File: src/rtl/pipe_chain.sv
// Elastic DEPTH-stage payload chain with per-stage valid bits, per-stage kill, global hold,
// registered occupancy and a saturating count of killed items.
module pipe_chain #(
  parameter int unsigned WIDTH = 32,
  parameter int unsigned DEPTH = 3,
  parameter int unsigned CNTW  = 8
) (
  input  logic                           clk,
  input  logic                           clr_n,
  input  logic                           in_valid,
  input  logic [WIDTH-1:0]               in_data,
  output logic                           in_ready,
  output logic                           out_valid,
  output logic [WIDTH-1:0]               out_data,
  input  logic                           out_ready,
  input  logic                           hold,
  input  logic [DEPTH-1:0]               flush,
  output logic [$clog2(DEPTH+1)-1:0]     occupancy,
  output logic [CNTW-1:0]                flushed_cnt
);

  localparam int unsigned OccW = $clog2(DEPTH + 1);
  // Headroom for up to 16 kills added on top of a saturated count.
  localparam int unsigned SumW = CNTW + 5;

  logic [DEPTH-1:0] valid_q, valid_d, v_eff, rdy;
  logic [DEPTH:0]   src_v;
  logic [WIDTH-1:0] data_q [DEPTH];
  logic [WIDTH-1:0] data_d [DEPTH];
  logic [WIDTH-1:0] src_d  [DEPTH];
  logic             space;
  logic [OccW-1:0]  occ_d;
  logic [SumW-1:0]  cnt_sum;
  logic [CNTW-1:0]  cnt_d;

  // A killed occupant never takes part in any handshake this cycle.
  assign v_eff = valid_q & ~flush;
  assign src_v = {v_eff, in_valid};

  // Stage k can take a new item if any slot at or ahead of it is free, or the output drains.
  always_comb begin
    rdy   = '0;
    space = out_ready;
    for (int k = int'(DEPTH) - 1; k >= 0; k--) begin
      space  = space | ~v_eff[k];
      rdy[k] = ~hold & space;
    end
  end

  assign in_ready  = rdy[0];
  assign out_valid = v_eff[DEPTH-1] & ~hold;
  assign out_data  = data_q[DEPTH-1];

  always_comb begin
    src_d[0] = in_data;
    for (int k = 1; k < int'(DEPTH); k++) begin
      src_d[k] = data_q[k-1];
    end
  end

  always_comb begin
    valid_d = '0;
    for (int k = 0; k < int'(DEPTH); k++) begin
      data_d[k] = data_q[k];
      if (rdy[k]) begin
        valid_d[k] = src_v[k];
        if (src_v[k]) begin
          data_d[k] = src_d[k];
        end
      end else begin
        valid_d[k] = v_eff[k];
      end
    end
  end

  always_comb begin
    occ_d   = '0;
    cnt_sum = SumW'(flushed_cnt);
    for (int k = 0; k < int'(DEPTH); k++) begin
      occ_d   = occ_d + OccW'(valid_d[k]);
      cnt_sum = cnt_sum + SumW'(valid_q[k] & flush[k]);
    end
    cnt_d = (cnt_sum > SumW'({CNTW{1'b1}})) ? {CNTW{1'b1}} : cnt_sum[CNTW-1:0];
  end

  always_ff @(posedge clk or negedge clr_n) begin
    if (!clr_n) begin
      valid_q     <= '0;
      occupancy   <= '0;
      flushed_cnt <= '0;
      for (int k = 0; k < int'(DEPTH); k++) begin
        data_q[k] <= '0;
      end
    end else begin
      valid_q     <= valid_d;
      occupancy   <= occ_d;
      flushed_cnt <= cnt_d;
      for (int k = 0; k < int'(DEPTH); k++) begin
        data_q[k] <= data_d[k];
      end
    end
  end

endmodule

File: config.mk
export PLATFORM = asap7
export DESIGN_NAME = pipe_chain
export DESIGN_NICKNAME = d
export VERILOG_FILES = /design/src/rtl/pipe_chain.sv
export SDC_FILE = /design/constraint.sdc
export NUM_CORES = 1
export LEC_CHECK = 0
export BUFFER_PORTS_ARGS = -buffer_cell BUFx4_ASAP7_75t_R
export CORE_UTILIZATION = 30
export CORNER = TC
export CTS_CLUSTER_SIZE = 14
export DETAILED_ROUTE_END_ITERATION = 7
export MAX_ROUTING_LAYER = M5
export PLACE_DENSITY = 0.48
export SETUP_SLACK_MARGIN = 50.0
export SLEW_MARGIN = 20
export SYNTH_ARGS = -nofsm -noshare
export SYNTH_HDL_FRONTEND = slang
export SYNTH_SLANG_ARGS = --single-unit
File: constraint.sdc
# times in ps, capacitances in fF
create_clock -name clk -period 365 [get_ports clk]
set_input_delay 36.5 -clock clk [delete_from_list [all_inputs] [get_ports clk]]
set_output_delay 36.5 -clock clk [all_outputs]
set_load 1 [all_outputs]
==> metrics.md, run 1 <==
| Metric | Value |
|---|---|
| Grt ovf | 0 |
| Pwr dens | 11050 nW/µm² |
| Max Fclk | 2.679 GHz |
| Hpwl dp | ~900 µm |
| Final hold slack | 4.759 ps |
| Final Setup Violations | 4 |
| Clk slew on worst S/H paths | about 32 ps |
| Synth cell types | 25 |
| Reg-to-reg endpoint | flushed_cnt[6]$_DFF_PN0_ |
| CTS max path bufs | 2 |
| Post-route cell area | approximately 91 µm² |
| Largest net degree at the start of global routing | 65 |
| Slew headroom | 0.4190 |
| Crit path capture | flushed_cnt[6]$_DFF_PN0_ |
| Average cell area after synthesis | approximately 0.16 µm² |
| Leakage | 62.85 nW |
| Critical path arrival | ~440 ps |
| CP startpoint kind | flop |
| Root Buffer | BUFx4 |
| Failing checks | setup timing |
| Hold WC Path Type | in2async |
| Clock Skew | 4.927 ps |
| CP Launch Point | valid_q[2]$_DFF_PN0_ |
| Yosys top cell area share | 0.5740 |
| Setup crit end kind | flop |
| Synth warn | 1 |
| CTS tree | built |
| Crit Path Class | reg2reg |
| Internal power | 0.0007091 W |
| TritonCTS Buffers | 9 |
| Placed inst area | 84.87 µm² |
| Top post-synthesis cells by count | 109 x DFFASRHQNx1, 53 x INVx1, 49 x BUFx2 |
| Seq/Total Area, Yosys | 0.5740 |
| DIE WIDTH | 17.49 µm |
| CP max FO | 4 |
| Gpl congestion | 0.5419 |
| First-pass GRT wire length | 2176 µm |
| Asr flop ratio synth | 1.000 |
| Status | complete, but fails checks |
| Slack of the critical path | -8.298 ps |
| Fin crit period | 373.3 ps |
| Antenna viol nets, final | 0 |
| H-tree depth | 3 |
| FF+latch count, synth | 109 |
| Fin. Hold Viols | 0 |
| Max VDD drop | 2372 µV |
| Die Ht | 17.49 µm |
| Clk sinks | 109 |
| Port-buffer cells | 83 |
| Clock Power Share | 0.203 |
| CP Data Required Time | 431 ps |
| Reg-to-Reg Start | valid_q[2]$_DFF_PN0_ |
| Iter 0 DRT Violations | 123 |
| Via count | 4464 |
| Final period utilization | 1.023 |
| R2r setup slk | -8 ps |
| Antenna Cells | 0 |
| Clock Latency Late Sink | 68 ps |
| Core area | 237.7 µm² |
| Net switching power | 0.0002970 W |
| Main synth FF type | DFFASRHQNx1 |
| Area leader, netlist | DFFASRHQNx1 |
| Die area | 305.9 µm² |
| Cells after DPL | 716 |
| Number of global-route vias before repair | 4423 |
| DRC Markers | 0 |
| First-pass DRT Iterations | 2 |
| Flop pwr share | 0.496 |
| Starting Density | 0.3028 |
| Most common cell in the netlist | DFFASRHQNx1 |
| Worst Tran Pin Value | ~190 ps |
| Avg WL per Cell | 1.707 µm |
| Combinational cell fraction of total power | 0.300 |
| Layout cell share with drive strength beyond 1 | 0.3519 |
| Sw frac | 0.2952 |
| Synth-to-Final Area Change | 26.54% |
| WL final | 1330 µm |
| Fin. max-slew vios | 0 |
| Post-Syn Instances | 454 |
| Vias/cell | 5.730 |
| Mapped cell area | 71.98 µm² |
| Non-Filler Instances | 779 |
| GRT Overall Usage | 0.07245 |
| Synth area leaders | DFFASRHQNx1 57%, AOI21x1 5.2%, BUFx2 5.0% |
| FP Rows | between 50 and 60 |
| Max-Cap Viols | 0 |
| RSZ-0062 raised after global routing | yes |
| Reg2Reg Depth | 11 |
| Fin nets | roughly 700 |
| Final total power | 0.001006 W |
| Boundary pin count | 84 |
sequential cells by signal (all words and copies together), names as in the netlist:
register	flops
valid_q	3
out_data	32
occupancy	2
data_q	64
flushed_cnt	8
routing by layer:
metal / wire length [µm] / track usage / up-vias
M1: - / - / 1710
M2: 541 / 0.1234 / 2522
M3: 654 / 0.1118 / 172
M4: 73 / 0.01391 / 60
M5: 62 / 0.02373 / 0
M6: 0 / - / 0
M7: 0 / - / -
what timing repair did:
action	CTS	global route
endpoints found under the hold margin	88	0
endpoints found under the setup margin	10	34
pin swaps	6	4
gates cloned	1	0
resized for setup	13	0
hold buffers	36	0
setup buffers	6	4
worst min path at each step:
stage          cells after the start  slack (ps)                       end
6_report                           3           5  flushed_cnt[5]$_DFF_PN0_
3_5_place_dp                       1          60    data_q[49]$_DFFE_PN0P_
2_1_floorplan                      0          15    data_q[32]$_DFFE_PN0P_
4_1_cts                            3           7    data_q[72]$_DFFE_PN0P_
3_3_place_gp                       1          60    data_q[49]$_DFFE_PN0P_
5_1_grt                            3           4    data_q[72]$_DFFE_PN0P_
metrics by stage:
stage,util,setup slack [ps],TNS (ps)
floorplan,-,-11.80,-42.58
global placement,0.3571,-12.33,-27.47
detailed placement,0.3571,-16.50,-49.58
CTS,0.3815,-17.29,-76.27
global route,0.3832,-22.47,-132.0
finish,0.3832,-8.298,-14.85
kinds of logic (layout without fill, tap and decap cells):
kind of cell | after synthesis | count (layout) | share of synthesized area
compound gates | 108 | 108 | 0.1598
simple gates | 122 | 122 | 0.1503
xor+xnor | 1 | 1 | 0.002228
other cells | 1 | 109 | 0.0006077
buf+inv | 110 | 213 | 0.1045
flops | 109 | 109 | 0.5740
fa+ha+maj | 3 | 3 | 0.008507
power by group through the flow:
stage | clock, W | combinational, W | sequential, W
global placement | 0 | 0.000291 | 0.000510
global route | 0.000221 | 0.000321 | 0.000506
finish | 0.000205 | 0.000302 | 0.000499
CTS | 0.000210 | 0.000305 | 0.000501
floorplan | 0 | 0.000216 | 0.000500
detailed placement | 0 | 0.000293 | 0.000512
placed cells by master (no fill, tap or decap), types with 16 or more instances in the layout:
cell           n
TIEHIx1      109
BUFx3         16
AO21x2        32
BUFx2         37
INVx1         53
OA21x2        34
AND3x1        33
NOR2x1        35
NAND2x1       40
BUFx4         92
DFFASRHQNx1  109
AOI21x1       32
cell type report:
type | instances | area [µm²]
tie cells | 109 | 4.768
fillers | 1171 | 146.6
clock buffers | 13 | 1.575
multi-input cells | 234 | 23.11
inverters | 53 | 2.318
flip-flops and latches | 109 | 41.32
well taps | 114 | 3.324
repair buffers | 144 | 14.16
clock inverters | 3 | 0.5103
worst max-delay path: stages (launching register included):
cell and delay [ps]:
DFFASRHQNx1 64, INVx1 16, NAND2x1 20, FAx1 39, INVx1 16, OR3x1 37, FAx1 35, INVx1 19
OR5x1 51, BUFx6f 25, OR3x1 28, AND2x2 21
Power figures use the tool's default switching activity.
==> run 2: changes to the inputs <==
--- a/config.mk
+++ b/config.mk
@@ -5,7 +5,9 @@
 export SDC_FILE = /design/constraint.sdc
 export NUM_CORES = 1
 export LEC_CHECK = 0
+export ABC_AREA = 1
 export BUFFER_PORTS_ARGS = -buffer_cell BUFx4_ASAP7_75t_R
+export CAP_MARGIN = 20
 export CORE_UTILIZATION = 30
 export CORNER = TC
 export CTS_CLUSTER_SIZE = 14
==> run 2 against run 1 <==
The flow now finishes without violations. Critical path type unchanged. Final area increased by 8.9%. Clock skew decreased by 0.54 ps. Global-route usage decreased by 0.53 points. Sequential share of layout area decreased by 3.7 points. Largest power group unchanged. Worst setup slack improved by 41 ps. Critical path depth unchanged. Maximum frequency increased by 12%. Power increased by 2.9%. Sequential power decreased by 3%. Sequential cell count unchanged. Critical endpoint is now flushed_cnt[4]$_DFF_PN0_.
==> metrics.md, run 2 <==
| Metric | Value |
|---|---|
| CP startpoint kind | flop (unchanged) |
| First-pass GRT wire length | 2278 µm (was 2176 µm) |
| Final Setup Violations | 0 (was 4) |
| Hold WC Path Type | in2async (unchanged) |
| Seq/Total Area, Yosys | 0.5054 (was 0.5740) |
| CTS tree | built (unchanged) |
| First-pass DRT Iterations | 4 (was 2) |
| Port-buffer cells | 83 (unchanged) |
| Final total power | 0.001035 W (was 0.001006 W) |
| Max Fclk | 3.011 GHz (was 2.679 GHz) |
| FP Rows | 60 (was 57) |
| Main synth FF type | DFFASRHQNx1 (unchanged) |
| Number of global-route vias before repair | 4680 (was 4423) |
| Pwr dens | 10440 nW/µm² (was 11050 nW/µm²) |
| Setup crit end kind | flop (unchanged) |
| R2r setup slk | 33 ps (was -8 ps) |
| Root Buffer | BUFx4 (unchanged) |
| Crit Path Class | reg2reg (unchanged) |
| Most frequent cells in the layout | 109 x DFFASRHQNx1, 109 x TIEHIx1, 92 x BUFx4 (unchanged) |
| Synth area leaders | DFFASRHQNx1 51%, OA21x2 8.1%, NAND2x1 7.7% (was DFFASRHQNx1 57%, AOI21x1 5.2%, BUFx2 5.0%) |
| Final hold slack | 9.113 ps (was 4.759 ps) |
| Starting Density | 0.3064 (was 0.3028) |
| CP Data Required Time | 419 ps (was 431 ps) |
| H-tree depth | 3 (unchanged) |
| Cells after DPL | 788 (was 716) |
| Hpwl dp | 967 µm (was 886.5 µm) |
| Leakage | 64.75 nW (was 62.85 nW) |
| Clock Skew | 4.388 ps (was 4.927 ps) |
| DRC Markers | 0 (unchanged) |
| Simple-gate share of the synthesized area | 0.2197 (was 0.1503) |
| Yosys top cell area share | 0.5054 (was 0.5740) |
| Fin nets | 765 (was 703) |
| Avg WL per Cell | 1.652 µm (was 1.707 µm) |
| Max VDD drop | 4764 µV (was 2372 µV) |
| Asr flop ratio synth | 1.000 (unchanged) |
| Post-synthesis compound-gate area fraction | 0.1404 (was 0.1598) |
| Antenna viol nets, final | 0 (unchanged) |
| Top reg by flops | data_q (unchanged) |
| Fin. Hold Viols | 0 (unchanged) |
| Synth-to-Final Area Change | 21.31% (was 26.54%) |
| CP Launch Point | valid_q[0]$_DFF_PN0_ (was valid_q[2]$_DFF_PN0_) |
| GRT Overall Usage | 0.06716 (was 0.07245) |
| Layout cell share with drive strength beyond 1 | 0.3618 (was 0.3519) |
| Clk slew on worst S/H paths | 32 ps (about the same) |
| Non-Filler Instances | 847 (was 779) |
| CTS max path bufs | 2 (unchanged) |
| Setup TNS | 0 ps (was -14.85 ps) |
| Top post-synthesis cells by count | 109 x DFFASRHQNx1, 85 x INVx1, 72 x NAND2x1 (was 109 x DFFASRHQNx1, 53 x INVx1, 49 x BUFx2) |
| Iter 0 DRT Violations | 72 (was 123) |
| Core area | 266.8 µm² (was 237.7 µm²) |
| Max FFs per register | 64 (unchanged) |
| Area leader, netlist | DFFASRHQNx1 (unchanged) |
| Fin crit period | 332.1 ps (was 373.3 ps) |
| CP max FO | 3 (was 4) |
| Grt ovf | 0 (unchanged) |
| Antenna Cells | 0 (unchanged) |
| TritonCTS Buffers | 9 (unchanged) |
| Clock Latency Late Sink | 67 ps (was 68 ps) |
| Final period utilization | 0.9099 (was 1.023) |
| Die Ht | 18.51 µm (was 17.49 µm) |
| WL final | 1399 µm (was 1330 µm) |
| Reg-to-Reg Start | valid_q[0]$_DFF_PN0_ (was valid_q[2]$_DFF_PN0_) |
| Vias/cell | 5.536 (was 5.730) |
| Status | completed (was complete, but fails checks) |
| Critical path arrival | 386 ps (was 439 ps) |
| RSZ-0062 raised after global routing | yes (unchanged) |
| Largest net degree at the start of global routing | 66 (was 65) |
| Boundary pin count | 84 (unchanged) |
| Fillers | 1330 (was 1171) |
| Max-Cap Viols | 0 (unchanged) |
| Average cell area after synthesis | 0.1560 µm² (was 0.1585 µm²) |
| XOR/XNOR Fraction of Synth Area | 0.005886 (was 0.002228) |
| Slew headroom | 0.4886 (was 0.4190) |
| Synth cell types | 25 (unchanged) |
| Post-Syn Instances | 524 (was 454) |
| Post-synthesis adder-cell area fraction | 0.007491 (was 0.008507) |
| Fin. max-slew vios | 0 (unchanged) |
| Worst Tran Pin Value | 163.7 ps (was 185.9 ps) |
| Die area | 342.5 µm² (was 305.9 µm²) |
| Synth warn | 1 (unchanged) |
| Mapped cell area | 81.75 µm² (was 71.98 µm²) |
| Largest family of logic cells by synthesized area | simple AND/OR/NAND/NOR gates (was compound AO/OA/AOI/OAI gates) |
| FF+latch count, synth | 109 (unchanged) |
| Clk sinks | 109 (unchanged) |
| Via count | 4689 (was 4464) |
| DIE WIDTH | 18.51 µm (was 17.49 µm) |
| Gpl congestion | 0.5631 (was 0.5419) |
| Most common cell in the netlist | DFFASRHQNx1 (unchanged) |
## run 2: changes by cell type in the layout (fill, tap and decap cells not counted), moves of 25 or more
cell     delta
AND3x1     -33
AO21x2     -32
INVx1      +31
NAND2x1    +31
NOR2x1     -25
NOR2x2     +31
NOR3x1     +31
OA21x2     +31
## run 2: cell families (layout without fill, tap and decap cells)
family / after synthesis / count (layout)
and+or+nand+nor: 155 / 155
buffers and inverters: 145 / 240
DFF: 109 / 109
AOI/OAI and AO/OA: 108 / 108
adders and majority gates: 3 / 3
xor gates and xnor gates: 3 / 3
other: 1 / 109
## run 2: what timing repair did
item / 4_1_cts / 5_1_grt
pin swaps: 2 / 2
gates cloned: 0 / 1
hold endpoints to repair: 83 / 0
setup buffers: 3 / 4
resized for setup: 5 / 2
hold buffers: 35 / 0
endpoints found under the setup margin: 9 / 9
## run 2: layer usage
| metal | part of all wire | wire length, µm | vias to the layer above | GRT usage |
|---|---|---|---|---|
| M6 | 0 | 0 | 0 | - |
| M4 | 0.052 | 73 | 65 | 0.01296 |
| M7 | 0 | 0 | - | - |
| M1 | - | - | 1855 | - |
| M3 | 0.50 | 705 | 162 | 0.1057 |
| M5 | 0.044 | 61 | 0 | 0.02148 |
| M2 | 0.40 | 558 | 2607 | 0.1122 |
## run 2: layout make-up
class / count / area, µm² / share of cell area
clock buffer: 12 / 1.371 / 0.01382
clock inverter: 4 / 0.3645 / 0.003675
inverter: 86 / 3.791 / 0.03822
multi-input combinational: 269 / 30.71 / 0.3096
sequential: 109 / 41.32 / 0.4166
tap: 120 / 3.499 / 0.03528
tie: 109 / 4.768 / 0.04807
timing repair buffer: 138 / 13.36 / 0.1347
## run 2: worst max-delay path, cell delays in order, from the launching register on
cell and delay, ps:
DFFASRHQNx1 64, INVx1 13, NAND2x1 17, FAx1 39
INVx1 16, OR3x1 34, FAx1 32, NAND2x1 22
NOR2x1 19, BUFx3 23, XOR2x2 27, NAND2x1 12
## run 2: path summary, 6_finish.rpt
check	endpoint	cells after the start
setup reg to reg	flushed_cnt[4]$_DFF_PN0_	11
hold reg to reg	data_q[33]$_DFFE_PN0P_	2
hold / removal	data_q[68]$_DFFE_PN0P_	4
setup / recovery	flushed_cnt[4]$_DFF_PN0_	11
min in group clk	valid_q[1]$_DFF_PN0_	3
max in group asynchronous	flushed_cnt[4]$_DFF_PN0_	4
## run 2: per-stage QoR
stage / util / area [µm²] / setup slack [ps]
6_report: 0.3717 / 99.17 / 32.88
5_1_grt: 0.3717 / 99.17 / 15.58
4_1_cts: 0.3698 / 98.68 / 30.39
3_5_place_dp: 0.3524 / 94.01 / 14.46
3_3_place_gp: 0.3524 / 94.01 / 20.74
2_1_floorplan: - / 86.65 / 14.02
## run 2: where the power goes
group	internal, W	switching [W]	leakage (nW)
Combinational	0.000201	0.000156	42.2
Clock	0.0000738	0.000118	2.12
Sequential	0.000440	0.0000465	20.4
==> run 3: changes to the inputs <==
--- a/config.mk
+++ b/config.mk
@@ -8,12 +8,12 @@
 export ABC_AREA = 1
 export BUFFER_PORTS_ARGS = -buffer_cell BUFx4_ASAP7_75t_R
 export CAP_MARGIN = 20
-export CORE_UTILIZATION = 30
+export CORE_UTILIZATION = 45
 export CORNER = TC
 export CTS_CLUSTER_SIZE = 14
 export DETAILED_ROUTE_END_ITERATION = 7
 export MAX_ROUTING_LAYER = M5
-export PLACE_DENSITY = 0.48
+export PLACE_DENSITY = 0.66
 export SETUP_SLACK_MARGIN = 50.0
 export SLEW_MARGIN = 20
 export SYNTH_ARGS = -nofsm -noshare
==> run 3 against run 2 <==
Utilization increased by 18 points. Sequential share of layout area up 0.40 points. Critical path depth unchanged. Die area fell by 30%. Clock-buffer cell count decreased by 1. Clock power up 2%. Register-to-register slack worse by 7 ps. Global-route usage up 2.0 points. Sequential power about the same. Sequential cell count did not move. Final area down 0.96%. Critical endpoint is now flushed_cnt[0]$_DFF_PN0_.
==> metrics.md, run 3 (synthesized netlist as in run 2, its figures left out) <==
| Metric | Value |
|---|---|
| Pwr dens | 10570 nW/µm² (was 10440 nW/µm²) |
| Top reg by flops | data_q (unchanged) |
| Die Ht | 15.48 µm (was 18.51 µm) |
| Fin nets | 764 (was 765) |
| Antenna Cells | 0 (unchanged) |
| Vias/cell | 5.643 (was 5.536) |
| GRT Overall Usage | 0.08763 (was 0.06716) |
| RSZ-0062 raised after global routing | yes (unchanged) |
| Max Fclk | 2.948 GHz (was 3.011 GHz) |
| H-tree depth | 3 (unchanged) |
| Antenna viol nets, final | 0 (unchanged) |
| Clk sinks | 109 (unchanged) |
| Final total power | 0.001038 W (was 0.001035 W) |
| Port-buffer cells | 83 (unchanged) |
| Post-route cell area | 98.23 µm² (was 99.17 µm²) |
| CP startpoint kind | flop (unchanged) |
| Final hold slack | 7.108 ps (was 9.113 ps) |
| Hpwl dp | 888.3 µm (was 967 µm) |
| Max-Cap Viols | 0 (unchanged) |
| CP max FO | 4 (was 3) |
| Largest net degree at the start of global routing | 69 (was 66) |
| Sw frac | 0.3116 (was 0.3094) |
| Max VDD drop | 2539 µV (was 4764 µV) |
| CP Data Required Time | 418 ps (was 419 ps) |
| CP max stage delay | 65 ps (was 64 ps) |
| Final period utilization | 0.9293 (was 0.9099) |
| Net switching power | 0.0003234 W (was 0.0003203 W) |
| DRC Markers | 0 (unchanged) |
| Clock Power Share | 0.188 (was 0.186) |
| Crit Path Class | reg2reg (unchanged) |
| M3 wire len | 599 µm (was 705 µm) |
| Grt ovf | 0 (unchanged) |
| WL final | 1232 µm (was 1399 µm) |
| Combinational cell fraction of total power | 0.342 (was 0.345) |
| Number of global-route vias before repair | 4467 (was 4680) |
| DIE WIDTH | 15.48 µm (was 18.51 µm) |
| Post-CTS sizing | 0 (was 5) |
| Final Setup Violations | 0 (unchanged) |
| Most frequent cells in the layout | 109 x DFFASRHQNx1, 109 x TIEHIx1, 92 x BUFx4 (unchanged) |
| Clock Skew | 5.175 ps (was 4.388 ps) |
| Slew headroom | 0.5685 (was 0.4886) |
| Via count | 4650 (was 4689) |
| Internal power | 0.0007143 W (was 0.0007149 W) |
| Non-Filler Instances | 824 (was 847) |
| First-pass DRT Iterations | 3 (was 4) |
| Fin. Hold Viols | 0 (unchanged) |
| Flop pwr share | 0.469 (was 0.470) |
| Fin. max-slew vios | 0 (unchanged) |
| M4 WL post-DR | 82 µm (was 73 µm) |
| First-pass GRT wire length | 2108 µm (was 2278 µm) |
| Fin crit period | 339.2 ps (was 332.1 ps) |
| CP cell instances | INVx1, NAND2x1, FAx1, INVx1, OR3x1, FAx1, NAND2x1, NOR2x1, AND3x4, NAND2x2, NAND2x1 (was INVx1, NAND2x1, FAx1, INVx1, OR3x1, FAx1, NAND2x1, NOR2x1, BUFx3, XOR2x2, NAND2x1) |
| Gpl congestion | 0.6005 (was 0.5631) |
| Clock Latency Late Sink | 68 ps (was 67 ps) |
| CTS max path bufs | 2 (unchanged) |
| TritonCTS Buffers | 9 (unchanged) |
| Critical path arrival | 392 ps (was 386 ps) |
| Starting Density | 0.4596 (was 0.3064) |
| Hold WC Path Type | in2async (unchanged) |
| Iter 0 DRT Violations | 112 (was 72) |
| Placed inst area | 93.25 µm² (was 94.01 µm²) |
| Wl on M2 | 493 µm (was 558 µm) |
| Cells after DPL | 766 (was 788) |
| Layout cell share with drive strength beyond 1 | 0.3609 (was 0.3618) |
| Max FFs per register | 64 (unchanged) |
| Die area | 239.6 µm² (was 342.5 µm²) |
| Setup TNS | 0 ps (unchanged) |
| Synth-to-Final Area Change | 20.15% (was 21.31%) |
| Avg WL per Cell | 1.495 µm (was 1.652 µm) |
| Most frequent CP cell | NAND2x1 (unchanged) |
| Root Buffer | BUFx4 (unchanged) |
| Clk slew on worst S/H paths | 31 ps (was 32 ps) |
| CTS tree | built (unchanged) |
| Worst path slowest cell | DFFASRHQNx1 (unchanged) |
| Core area | 177.9 µm² (was 266.8 µm²) |
| Boundary pin count | 84 (unchanged) |
| FP Rows | 49 (was 60) |
| Status | completed (unchanged) |
| Worst Tran Pin Value | 138.1 ps (was 163.7 ps) |
| Setup crit end kind | flop (unchanged) |
| Leakage | 64.29 nW (was 64.75 nW) |
==> run 3: power groups by stage <==
stage | Combinational (W) | Sequential, W | Clock, W
2_1_floorplan | 0.000266 | 0.000493 | 0
3_3_place_gp | 0.000342 | 0.000497 | 0
3_5_place_dp | 0.000347 | 0.000498 | 0
4_1_cts | 0.000358 | 0.000488 | 0.000200
5_1_grt | 0.000375 | 0.000492 | 0.000210
6_report | 0.000355 | 0.000487 | 0.000196
==> run 3: final cells by class <==
cell class                 instances  area (µm²)
tie                              109       4.768
timing repair buffer             137       12.98
multi-input combinational        269       30.71
clock inverter                     5      0.5103
clock buffer                      11       1.298
fill                             926       79.67
inverter                          86       3.791
tap                               98       2.858
sequential                       109       41.32
==> run 3: path summary, 6_finish.rpt <==
kind / from / to / slack (ps) / cells past startpoint
setup / recovery: valid_q[0]$_DFF_PN0_ / flushed_cnt[0]$_DFF_PN0_ / 26 / 11
hold / removal: clr_n / data_q[77]$_DFFE_PN0P_ / 7 / 3
setup reg to reg: valid_q[0]$_DFF_PN0_ / flushed_cnt[0]$_DFF_PN0_ / 26 / 11
hold reg to reg: data_q[69]$_DFFE_PN0P_ / data_q[37]$_DFFE_PN0P_ / 65 / 2
max in group asynchronous: clr_n / data_q[88]$_DFFE_PN0P_ / 257 / 4
min in group clk: flush[1] / valid_q[1]$_DFF_PN0_ / 10 / 3
==> run 3: timing repair <==
| action | 4_1_cts | 5_1_grt |
|---|---|---|
| setup buffers | 4 | 3 |
| setup endpoints to repair | 9 | 8 |
| pin swaps | 5 | 0 |
| hold buffers | 35 | 0 |
| endpoints found under the hold margin | 73 | 0 |
==> run 3: metal layers <==
metal | vias to the layer above | part of all wire | GRT usage
M5 | 0 | 0.046 | 0.02965
M1 | 1853 | - | -
M6 | 0 | 0 | -
M4 | 58 | 0.067 | 0.01516
M3 | 212 | 0.49 | 0.1295
M2 | 2527 | 0.40 | 0.1571
M7 | - | 0 | -
==> run 3: worst max-delay path, delay by kind of cell, from the launching register on <==
family	cells	cell delay [ps]
simple gates	7	155
flops	1	65
buf+inv	2	30
fa+ha+maj	2	72
==> run 3: metrics by stage <==
stage | setup WS (ps) | util
after floorplan | 14.02 | -
after global placement | 22.21 | 0.5242
after detailed placement | 8.401 | 0.5242
after CTS | 28.64 | 0.5507
after global routing | 11.64 | 0.5522
final | 25.81 | 0.5522
